--- src/rtl/ahbl_burst_master.sv ---
// AHB-Lite initiator: turns a command plus write/read beat streams into
// SINGLE/INCR4/INCR8/INCR16 transfers with wait-state, BUSY and ERROR handling.
module ahbl_burst_master #(
    parameter int ADDR_WIDTH = 32,
    parameter int DATA_WIDTH = 32
) (
    input  logic                  HCLK,
    input  logic                  HRESET,
    input  logic                  cmd_valid,
    output logic                  cmd_ready,
    input  logic                  cmd_write,
    input  logic [ADDR_WIDTH-1:0] cmd_addr,
    input  logic [2:0]            cmd_size,
    input  logic [1:0]            cmd_len,
    input  logic                  wr_valid,
    output logic                  wr_ready,
    input  logic [DATA_WIDTH-1:0] wr_data,
    output logic                  rd_valid,
    output logic [DATA_WIDTH-1:0] rd_data,
    output logic                  done,
    output logic                  err,
    output logic [1:0]            HTRANS,
    output logic [ADDR_WIDTH-1:0] HADDR,
    output logic                  HWRITE,
    output logic [2:0]            HSIZE,
    output logic [2:0]            HBURST,
    output logic [3:0]            HPROT,
    output logic [DATA_WIDTH-1:0] HWDATA,
    input  logic                  HREADY,
    input  logic                  HRESP,
    input  logic [DATA_WIDTH-1:0] HRDATA
);
    localparam logic [1:0] TR_IDLE   = 2'b00;
    localparam logic [1:0] TR_BUSY   = 2'b01;
    localparam logic [1:0] TR_NONSEQ = 2'b10;
    localparam logic [1:0] TR_SEQ    = 2'b11;

    typedef enum logic [1:0] {ST_IDLE, ST_ADDR, ST_DRAIN, ST_ERR2} state_t;

    state_t                  state_reg, state_next;
    logic [1:0]              htrans_reg, htrans_next;
    logic [ADDR_WIDTH-1:0]   haddr_reg, haddr_next;
    logic                    hwrite_reg, hwrite_next;
    logic [2:0]              hsize_reg, hsize_next;
    logic [2:0]              hburst_reg, hburst_next;
    logic [DATA_WIDTH-1:0]   hwdata_reg, hwdata_next;
    logic [DATA_WIDTH-1:0]   hold_reg, hold_next;
    logic                    hold_full_reg, hold_full_next;
    logic [4:0]              issue_rem_reg, issue_rem_next;
    logic [4:0]              fetch_rem_reg, fetch_rem_next;
    logic                    dphase_reg, dphase_next;
    logic                    rej_reg, rej_next;

    logic [4:0]  cmd_beats;
    logic [2:0]  cmd_burst;
    logic [11:0] span_end;
    logic        cmd_bad;
    logic        addr_acc, hold_leave, wr_fire, data_ok, dphase_err;
    logic [9:0]  haddr_inc;

    always_comb begin
        cmd_beats = 5'd16;
        cmd_burst = 3'b111;
        case (cmd_len)
            2'd0:    begin cmd_beats = 5'd1; cmd_burst = 3'b000; end
            2'd1:    begin cmd_beats = 5'd4; cmd_burst = 3'b011; end
            2'd2:    begin cmd_beats = 5'd8; cmd_burst = 3'b101; end
            default: begin cmd_beats = 5'd16; cmd_burst = 3'b111; end
        endcase
    end

    // A burst may end exactly on the 1 KB boundary but not past it.
    assign span_end  = {2'b00, cmd_addr[9:0]} + (12'(cmd_beats) << cmd_size[1:0]);
    assign cmd_bad   = (cmd_size > 3'd2) || (span_end > 12'd1024);

    assign addr_acc   = htrans_reg[1] & HREADY;
    assign hold_leave = addr_acc & hwrite_reg;
    assign wr_ready   = (state_reg == ST_ADDR) && (!hold_full_reg || hold_leave)
                        && (fetch_rem_reg != 5'd0);
    assign wr_fire    = wr_valid & wr_ready;
    // Next beat may be issued when its data is in (or entering) the holding register.
    assign data_ok    = !hwrite_reg || wr_fire || (hold_full_reg && !hold_leave);
    assign dphase_err = dphase_reg & HRESP & ~HREADY;
    assign haddr_inc  = 10'd1 << hsize_reg[1:0];

    always_comb begin
        state_next     = state_reg;
        htrans_next    = htrans_reg;
        haddr_next     = haddr_reg;
        hwrite_next    = hwrite_reg;
        hsize_next     = hsize_reg;
        hburst_next    = hburst_reg;
        hwdata_next    = hwdata_reg;
        hold_next      = hold_reg;
        hold_full_next = hold_full_reg;
        issue_rem_next = issue_rem_reg;
        fetch_rem_next = fetch_rem_reg;
        dphase_next    = dphase_reg;
        rej_next       = 1'b0;

        if (HREADY) begin
            dphase_next = addr_acc;
        end
        if (hold_leave) begin
            hwdata_next    = hold_reg;
            hold_full_next = 1'b0;
        end
        if (wr_fire) begin
            hold_next      = wr_data;
            hold_full_next = 1'b1;
            fetch_rem_next = fetch_rem_reg - 5'd1;
        end

        case (state_reg)
            ST_IDLE: begin
                if (cmd_valid) begin
                    if (cmd_bad) begin
                        rej_next = 1'b1;
                    end else begin
                        haddr_next     = cmd_addr;
                        hwrite_next    = cmd_write;
                        hsize_next     = cmd_size;
                        hburst_next    = cmd_burst;
                        issue_rem_next = cmd_beats;
                        fetch_rem_next = cmd_write ? cmd_beats : 5'd0;
                        hold_full_next = 1'b0;
                        htrans_next    = cmd_write ? TR_IDLE : TR_NONSEQ;
                        state_next     = ST_ADDR;
                    end
                end
            end
            ST_ADDR: begin
                if (dphase_err) begin
                    htrans_next = TR_IDLE;
                    state_next  = ST_ERR2;
                end else if (HREADY) begin
                    if (addr_acc) begin
                        issue_rem_next = issue_rem_reg - 5'd1;
                        if (issue_rem_reg == 5'd1) begin
                            htrans_next = TR_IDLE;
                            state_next  = ST_DRAIN;
                        end else begin
                            // BUSY already carries the next beat's address.
                            haddr_next  = {haddr_reg[ADDR_WIDTH-1:10], haddr_reg[9:0] + haddr_inc};
                            htrans_next = data_ok ? TR_SEQ : TR_BUSY;
                        end
                    end else if (data_ok) begin
                        htrans_next = (htrans_reg == TR_BUSY) ? TR_SEQ : TR_NONSEQ;
                    end
                end
            end
            ST_DRAIN: begin
                if (dphase_err) begin
                    state_next = ST_ERR2;
                end else if (HREADY) begin
                    state_next = ST_IDLE;
                end
            end
            ST_ERR2: begin
                if (HREADY) begin
                    state_next     = ST_IDLE;
                    hold_full_next = 1'b0;
                    fetch_rem_next = 5'd0;
                    issue_rem_next = 5'd0;
                    dphase_next    = 1'b0;
                end
            end
            default: state_next = ST_IDLE;
        endcase
    end

    always_ff @(posedge HCLK) begin
        if (HRESET) begin
            state_reg     <= ST_IDLE;
            htrans_reg    <= TR_IDLE;
            haddr_reg     <= '0;
            hwrite_reg    <= 1'b0;
            hsize_reg     <= 3'd0;
            hburst_reg    <= 3'd0;
            hwdata_reg    <= '0;
            hold_reg      <= '0;
            hold_full_reg <= 1'b0;
            issue_rem_reg <= 5'd0;
            fetch_rem_reg <= 5'd0;
            dphase_reg    <= 1'b0;
            rej_reg       <= 1'b0;
        end else begin
            state_reg     <= state_next;
            htrans_reg    <= htrans_next;
            haddr_reg     <= haddr_next;
            hwrite_reg    <= hwrite_next;
            hsize_reg     <= hsize_next;
            hburst_reg    <= hburst_next;
            hwdata_reg    <= hwdata_next;
            hold_reg      <= hold_next;
            hold_full_reg <= hold_full_next;
            issue_rem_reg <= issue_rem_next;
            fetch_rem_reg <= fetch_rem_next;
            dphase_reg    <= dphase_next;
            rej_reg       <= rej_next;
        end
    end

    assign cmd_ready = (state_reg == ST_IDLE);
    assign HTRANS    = htrans_reg;
    assign HADDR     = haddr_reg;
    assign HWRITE    = hwrite_reg;
    assign HSIZE     = hsize_reg;
    assign HBURST    = hburst_reg;
    assign HPROT     = 4'b0011;
    assign HWDATA    = hwdata_reg;

    // Completion and read strobes are suppressed in a reset cycle so no stray pulse escapes.
    assign rd_valid = ~HRESET & dphase_reg & HREADY & ~HRESP & ~hwrite_reg;
    assign rd_data  = rd_valid ? HRDATA : '0;
    assign done     = ~HRESET & (rej_reg
                      | ((state_reg == ST_DRAIN) & HREADY)
                      | ((state_reg == ST_ERR2) & HREADY));
    assign err      = ~HRESET & (rej_reg
                      | ((state_reg == ST_DRAIN) & HREADY & HRESP)
                      | ((state_reg == ST_ERR2) & HREADY));
endmodule

--- config.mk ---
export PLATFORM = ihp-sg13g2
export DESIGN_NAME = ahbl_burst_master
export DESIGN_NICKNAME = d
export VERILOG_FILES = /design/src/rtl/ahbl_burst_master.sv
export SDC_FILE = /design/constraint.sdc
export NUM_CORES = 1
export LEC_CHECK = 0
export BUFFER_PORTS_ARGS = -buffer_cell sg13g2_buf_4
export CAP_MARGIN = 10
export CORE_UTILIZATION = 45
export CTS_CLUSTER_DIAMETER = 80
export CTS_CLUSTER_SIZE = 7
export DETAILED_ROUTE_END_ITERATION = 10
export PLACE_DENSITY = 0.72
export SYNTH_ARGS = -nofsm -noshare
export SYNTH_HDL_FRONTEND = slang
export SYNTH_SLANG_ARGS = --single-unit
--- constraint.sdc ---
create_clock -name HCLK -period 3.9 [get_ports HCLK]
set_clock_uncertainty 0.2 [all_clocks]
set_input_delay 0.585 -clock HCLK [delete_from_list [all_inputs] [get_ports HCLK]]
set_output_delay 0.585 -clock HCLK [all_outputs]
set_load 0.005 [all_outputs]
Word level (Yosys, flattened, before mapping)
Cells that the tools add are included.
W data, S select, Z words.
{"block": "totals", "latchBits": 0, "elab_cells": 141, "out_inout_bits": 114, "ramBits": 0, "rom_bits": 0, "n_memories": 0, "ff_bits": 120}
{"block": "op_classes", "mul": 0, "eq_ne": 18, "add_sub_neg": 4, "reduce_logical": 22, "div_mod_pow": 0, "n_bitwise": 26, "n_shift": 2, "order_cmp": 2, "muxes": 53}
{"cell": "$mux W32", "count": 3}
{"cell": "$pmux W32 S2", "count": 1}
{"cell": "$mux W5", "count": 11}
{"cell": "$mux W10", "count": 4}
{"cell": "$mux W2", "count": 17}
{"cell": "$pmux W5 S3", "count": 2}
{"cell": "$and A1 B1 Y1", "count": 14}
{"cell": "$ne A2 B2 Y1 const B", "count": 7}
{"cell": "$reduce_and A7 Y1", "count": 2}
{"cell": "$add A10 B12 Y12", "count": 1}
{"cell": "$gt A12 B11 Y1 const B", "count": 1}
{"cell": "$shl A5 B2 Y12", "count": 1}
{"cell": "$add A10 B10 Y10", "count": 1}
{"cell": "$mux W1", "count": 10}
{"cell": "$pmux W5 S2", "count": 1}
{"cell": "$reduce_and A5 Y1", "count": 2}
{"cell": "$shl A1 B2 Y10 const A", "count": 1}
{"cell": "$sub A5 B1 Y5 const B", "count": 2}
{"cell": "$pmux W3 S3", "count": 1}
{"cell": "$not A1 Y1", "count": 8}
{"cell": "$pmux W2 S4", "count": 1}
{"cell": "$eq A2 B1 Y1 const B", "count": 3}
{"cell": "$eq A2 B2 Y1 const B", "count": 3}
{"cell": "$ne A3 B3 Y1 const B", "count": 2}
{"cell": "other kinds (17)", "count": 28}

Depth between registers and ports, before layout
Gate-level depths: netlist of the first run.
{"block": "logic_depth", "ltp_word": 14, "ltp_mapped": 13}

Worst setup path after synthesis of the first run
No wires, ideal clock.
{"block": "synth_path", "kind": "input to register", "startpoint": "input cmd_size[0]", "endpoint": "register haddr_reg[7] (netlist: HADDR[7])", "path_stages": 12, "arrival_time_ns": 1.946, "required_time_ns": 3.572, "setup_slack_ns": 1.626, "cell_sequence": "buf_8 > buf_4 > o21ai_1 > a21oi_1 > o21ai_1 > nand3_1 > mux2_1 > buf_2 > a221oi_1 > buf_4 > mux2_1 > o21ai_1"}
{"block": "synth_via", "elab_chain_cells": 6}
{"item": "start: declaration", "line_no": "13", "rtl": "input logic [2:0] cmd_size,"}
{"item": "$shl A5 B2 Y12", "line_no": "73", "rtl": "assign span_end = {2'b00, cmd_addr[9:0]} + (12'(cmd_beats) << cmd_size[1:0]);"}
{"item": "$add A10 B12 Y12", "line_no": "73"}
{"item": "$gt A12 B11 Y1", "line_no": "74", "rtl": "assign cmd_bad = (cmd_size > 3'd2) || (span_end > 12'd1024);"}
{"item": "$logic_or A1 B1 Y1 *", "line_no": "74"}
{"item": "$ne A2 B2 Y1 (no source line) *"}
{"item": "$reduce_and A7 Y1 (no source line) *"}
{"item": "end signal: assignment", "line_no": "190", "rtl": "haddr_reg <= haddr_next;"}
{"item": "end: declaration", "line_no": "42", "rtl": "logic [ADDR_WIDTH-1:0] haddr_reg, haddr_next;"}
Mark *: on every way between the ends. The rest lies on a longest branch, timed or not.
A chain may end at the register's enable or synchronous reset.

Final worst setup path of the first run
{"block": "layout_path", "startpoint": "input cmd_size[0]", "endpoint": "register fetch_rem_reg[4]"}
{"block": "layout_via", "elab_chain_cells": 7}
{"item": "$shl A5 B2 Y12", "line_no": "73"}
{"item": "$add A10 B12 Y12", "line_no": "73"}
{"item": "$gt A12 B11 Y1", "line_no": "74"}
{"item": "$logic_or A1 B1 Y1 *", "line_no": "74"}
{"item": "$mux W5 *", "line_no": "117", "rtl": "if (cmd_bad) begin"}
{"item": "$mux W5 *", "line_no": "116", "rtl": "if (cmd_valid) begin"}
{"item": "$pmux W5 S2 *", "line_no": "114", "rtl": "case (state_reg)"}
{"item": "end signal: assignment", "line_no": "198", "rtl": "fetch_rem_reg <= fetch_rem_next;"}
{"item": "end: declaration", "line_no": "50", "rtl": "logic [4:0] fetch_rem_reg, fetch_rem_next;"}
Marked as above.

==> flow_summary.toml, run 1 <==
[run_status]
outcome = "finished, violations left"
violations = "fanout limit"

[worst_setup_path]
crit_type = "input port to flip-flop"
path_max_fanout = 8
crit_path_max_incr_delay_ns = 0.28
cp_slowest_cell = "a221oi_1"
startpoint = "cmd_size[0]"
worst_ep_arrival_time_ns = 2.68
critPathBufInv = 5
cp_top_family = "simple AND/OR/NAND/NOR gates"
critPathLaunchType = "input port"
r2r-start = "state_reg[0]"
crit_path_end_kind = "flip-flop"
cp_common_cell = "buf_1"
cp_data_required_time_ns = 3.93
crit_chain = "buf_4 -> buf_1 -> buf_1 -> nor2b_1 -> and3_1 -> or3_1 -> nand4_1 -> a221oi_1 -> a21o_1 -> buf_1 -> buf_1 -> nand2_1 -> o21ai_1"

[die]
fp.dieArea_um2 = 38340
io_pins = 222
die_w_um = 195.8
start_util_pct = 45.72
n_tap_cell = 0
coreArea_um2 = 25450
die_y_um = 195.8
fp-row-count = 42

[clock_tree]
clkTransAtPathRegs_ns = 0.02
numCtsBuffers = 49
clockBufferDepth = 3
cts_root_buffer = "buf_8"
cts-hold-fix-buffers = 0
clock_sink_count = 120
cts_tree = "done"
htree_num_levels = 5
worst_skew_pair.late_latency_ns = 0.36
cts_resized = 0
postCtsSetupBuffers = 0

[drt]
ant_nets = 0
drt_iter0_markers = 300
firstDrtPassIters = 4
via_per_inst = 5.244
wire_per_inst_um = 23.26
drcViolationCount = 0
wl_um = 27190
vias = 6130

[timing]
drv_fanout = 1
slew_headroom_pct = 78.02
timing.setup.tns_ns = 0
fin_hold_ws_ns = 0.07669
finalMaxSlewViolations = 0
setup_ws_ns = 1.253
hold_viol = 0
rsz0062_at_grt = "false"
fin_crit_ns = 2.647
tightest_slew_ns = 0.5511
fin_crit_sh_pct = 67.86
fmax_mhz = 377.9
setup_violations = 0

[placed_design]
gp_congestion = 0.5324
place_ws_ns = 0.8993
hpwlAfterDp_um = 21930
place_area_um2 = 15580
port_buffers = 217
dp_cells = 1112

[synth]
ys_top_cells_by_area = "dfrbpq_1, nand2_1, a21oi_1"
yosysTopAreaCell = "dfrbpq_1"
netlist.area_leader.share_pct = 50.52
avgSynthCellArea_um2 = 15.13
synth_cells = 769
netlist_area_um2 = 11640
yosys_warnings = 1
ys_ff_latch = 120
seq_area_frac_synth_pct = 50.52
synth_cell_type_count = 32

[global_route]
track_usage_pct = 9.535
antenna_found_initial = 0
first_global_vias = 6459
gr-total-overflow = 0
grt_pass1_wl_um = 42490
grt_max_degree = 17

[finish]
layout-drive-gt1-share_pct = 22.93
fin_cells = 1169
syn_to_final_growth_pct = 47.21
fin_nets = 1271
final_cell_area_um2 = 17130
n_antenna_cell = 0
utilization_pct = 67.31

[pwr]
ir_worst_vdd_v = 0.003706
power.density_nw_per_um2 = 234.9
p_leak_nw = 653.4
power.total_mw = 4.025

[flow_run]
max_cap_viol_count = 0

[hold_path]
hold_path_startpoint = "HSIZE[2]"
hp-class = "flip-flop to flip-flop"
cells by family (layout without fill, tap and decap cells):
kind of cell              after synthesis  in the layout  share of synthesized area [%]
DFF                                   120            120                          50.52
AOI/OAI and AO/OA                     177            177                          14.86
xor gates and xnor gates                7              7                         0.8731
other                                   2            124                         0.1247
buffers and inverters                  84            362                          5.972
and+or+nand+nor                       367            367                          25.79
muxes                                  12             12                          1.871
cell usage after synthesis:
| master | number |
|---|---|
| nand2_1 | 201 |
| dfrbpq_1 | 120 |
| a21oi_1 | 111 |
| buf_1 | 50 |
| and2_1 | 42 |
| nor2_1 | 34 |
| o21ai_1 | 34 |
| inv_1 | 19 |
| nand3_1 | 19 |
| nor2b_1 | 16 |
| a221oi_1 | 14 |
| mux2_1 | 12 |
| a22oi_1 | 11 |
| nor3_1 | 10 |
| buf_4 | 9 |
| nand2b_1 | 9 |
| or2_1 | 8 |
| nand3b_1 | 7 |
| a21o_1 | 6 |
| and3_1 | 6 |
| nand4_1 | 4 |
| xnor2_1 | 4 |
| and4_1 | 3 |
| buf_2 | 3 |
| buf_8 | 3 |
| nor4_1 | 3 |
| or3_1 | 3 |
| xor2_1 | 3 |
| or4_1 | 2 |
| a21oi_2 | 1 |
| tiehi | 1 |
| tielo | 1 |
per-layer routing:
layer | GRT usage, % | wire [um] | vias up | share of wire, %
Metal1 | - | - | 3343 | -
Metal2 | 24.61 | 15210 | 2706 | 56
Metal3 | 14.64 | 11530 | 79 | 42
Metal4 | 0 | 455 | 2 | 1.7
Metal5 | 0 | 6 | - | 0.022
worst register-to-register path: stages (launching register included):
cell      delay [ns]
dfrbpq_1        0.22
nor2_1          0.25
nand3_1         0.16
a221oi_1        0.21
a21o_1          0.28
buf_1           0.15
buf_1           0.18
nand2_1         0.14
o21ai_1         0.11
power breakdown:
part | switching [mW] | internal, mW
combinational | 0.249 | 0.240
sequential | 0.0504 | 1.78
clock | 0.483 | 1.22
cell usage in the layout, fill, tap and decap left out, drive strengths merged, types with 4 or more instances in the layout:
cell type	instances
a221oi	14
a22oi	11
nor3	10
nand2b	9
inv	27
or2	8
xnor2	4
a21oi	112
nand2	201
mux2	12
nand3	19
nor2	34
nand4	4
buf	335
nand3b	7
o21ai	34
nor2b	16
a21o	6
and3	6
dfrbpq	120
tiehi	122
and2	42
worst paths after layout:
check        slack, ns               end  depth (start not counted)
min               0.08          HSIZE[2]                          1
min reg2reg       0.08          HSIZE[2]                          1
max               1.25  fetch_rem_reg[4]                         13
max reg2reg       1.88  fetch_rem_reg[4]                          8
cell type report:
type                    count  area (um2)
clock inverters             8       43.55
inverters                  19       103.4
fillers                  1269        8321
tie cells                 124       899.9
repair buffers            286        3652
multi-input cells         563        5049
flip-flops and latches    120        5879
clock buffers              49        1504
No activity file was read; power rests on OpenSTA's default activity.
==> run 2: changes to the inputs <==
- PLACE_DENSITY: 0.72 -> 0.75
- clock period: 3.9 -> 2.39 ns (I/O delays scaled with it)
==> run 2 against run 1 <==
Effect of this change: the flow still finishes with violations (fanout limit); critical path type unchanged; highest routed layer is now Metal4; sequential share of layout area decreased by 2.0 points; critical endpoint is now HADDR[20]; first-iteration DRC count increased by 30%; largest cell class unchanged; combinational power increased by 82%; wire length increased by 6.8%; final area increased by 6.2%; core utilization increased by 4.2 points.
==> flow_summary.toml, run 2 (synthesis results as in run 1) <==
[global_route]
gr-total-overflow = 0
grt_use_metal4_pct = 0.09267
track_usage_pct = 10.12
first_global_vias = 6633
grt_max_degree = 17
grt_pass1_wl_um = 45150
busiest_layer = "Metal2"
antenna_found_initial = 0
use_metal2_pct = 27.21
gr-usage-metal3_pct = 14.65

[finish]
layout-drive-gt1-share_pct = 22.29
final_common_cell = "buf_4"
n_antenna_cell = 0
fill_cells = 1166
final_cell_mix = "buf_4, nand2_1, tiehi, dfrbpq_1, a21oi_1"
fin_nets = 1340
syn_to_final_growth_pct = 56.33

[drt]
firstDrtPassIters = 4
drt_iter0_markers = 389
vias = 6500
ant_nets = 0
via_per_inst = 5.250
wl_um = 29030
wire_per_inst_um = 23.45
drcViolationCount = 0

[timing]
slew_headroom_pct = 84.40
fin_crit_ns = 2.253
timing.setup.tns_ns = 0
finalMaxSlewViolations = 0
hold_viol = 0
fin_crit_sh_pct = 94.26
tightest_slew_ns = 0.3911
setup_ws_ns = 0.1371
fmax_mhz = 443.9
drv_fanout = 1
setup_violations = 0

[worst_setup_path]
worst_ep_arrival_time_ns = 2.29
path_max_fanout = 8
crit_type = "input port to flip-flop"
crit_path_end_kind = "flip-flop"
critPathLaunchType = "input port"
cp_data_required_time_ns = 2.43

[die]
coreArea_um2 = 25450
start_util_pct = 45.72
fp-row-count = 42
die_y_um = 195.8
fp.dieArea_um2 = 38340
die_w_um = 195.8
n_tap_cell = 0
io_pins = 222

[clock_tree]
cts_tree = "done"
clockBufferDepth = 3
worst_skew_pair.late_latency_ns = 0.37
clkTransAtPathRegs_ns = 0.02
htree_num_levels = 5
cts_root_buffer = "buf_8"
numCtsBuffers = 49
clock_sink_count = 120

[pwr]
ir_worst_vdd_v = 0.006041
p_leak_nw = 613.8
power.density_nw_per_um2 = 365.6

[run_status]
violations = "fanout limit"
outcome = "finished, violations left"

[placed_design]
port_buffers = 217
place_ws_ns = 0.1122
gp_congestion = 0.5355
hpwlAfterDp_um = 22140

[hold_path]
hp-class = "input port to flip-flop"

[flow_run]
max_cap_viol_count = 0
[run 2: cell types whose count changed in the layout (fill, tap and decap cells not counted), sizes merged]
cell,previous run,this run
buf,335,346
dlygate4sd3,0,58
[run 2: per-stage QoR]
step / util (%) / hold slack [ns] / area (um2) / total power [mW] / instances
floorplan: - / 0.06694 / 12520 / 3.455 / 891
global placement: 61.49 / 0.07683 / 15650 / 3.811 / 1118
detailed placement: 61.49 / 0.07688 / 15650 / 3.822 / 1118
CTS: 71.29 / 0.003170 / 18150 / 6.657 / 1233
global route: 71.48 / 0.008709 / 18190 / 6.886 / 1238
finish: 71.48 / 0.007297 / 18190 / 6.651 / 1238
[run 2: critical path, cell delays in order]
cell           delay [ns]
dlygate4sd3_1        0.35
buf_4                0.10
buf_1                0.14
nand2b_1             0.13
nor2_1               0.05
a221oi_1             0.19
nand3_1              0.13
mux2_2               0.20
a21oi_2              0.14
buf_4                0.16
buf_1                0.15
nand2_1              0.09
a21oi_1              0.09
[run 2: final timing paths]
| path | from | slack [ns] | to | depth (start not counted) |
|---|---|---|---|---|
| min reg2reg | HSIZE[2] | 0.08 | HSIZE[2] | 1 |
| max reg2reg | state_reg[0] | 0.63 | hold_reg[15] | 8 |
| max | cmd_len[1] | 0.14 | HADDR[20] | 13 |
| min | wr_data[13] | 0.007 | hold_reg[13] | 3 |
[run 2: where the power goes]
| group | switching [mW] | internal, mW |
|---|---|---|
| Combinational | 0.432 | 0.459 |
| Sequential | 0.0809 | 2.91 |
| Clock | 0.780 | 1.99 |
[run 2: per-layer routing]
| layer | share of wire (%) | wire (um) | vias to the layer above |
|---|---|---|---|
| Metal1 | - | - | 3470 |
| Metal2 | 56 | 16370 | 2907 |
| Metal3 | 41 | 11890 | 123 |
| Metal4 | 2.7 | 777 | 0 |
| Metal5 | 0 | 0 | - |
[run 2: what timing repair did]
action	CTS	global route
setup buffers	0	5
hold buffers	58	0
endpoints found under the hold margin	58	0
endpoints found under the setup margin	0	35
resized for setup	0	6
[run 2: cell type report]
type,instances,area [um2],share of cell area (%)
Clock buffer,49,1504,8.268
Clock inverter,8,43.55,0.2394
Inverter,19,103.4,0.5685
Multi-Input combinational cell,563,5053,27.78
Sequential cell,120,5879,32.31
Tie cell,124,899.9,4.947
Timing Repair Buffer,355,4710,25.89
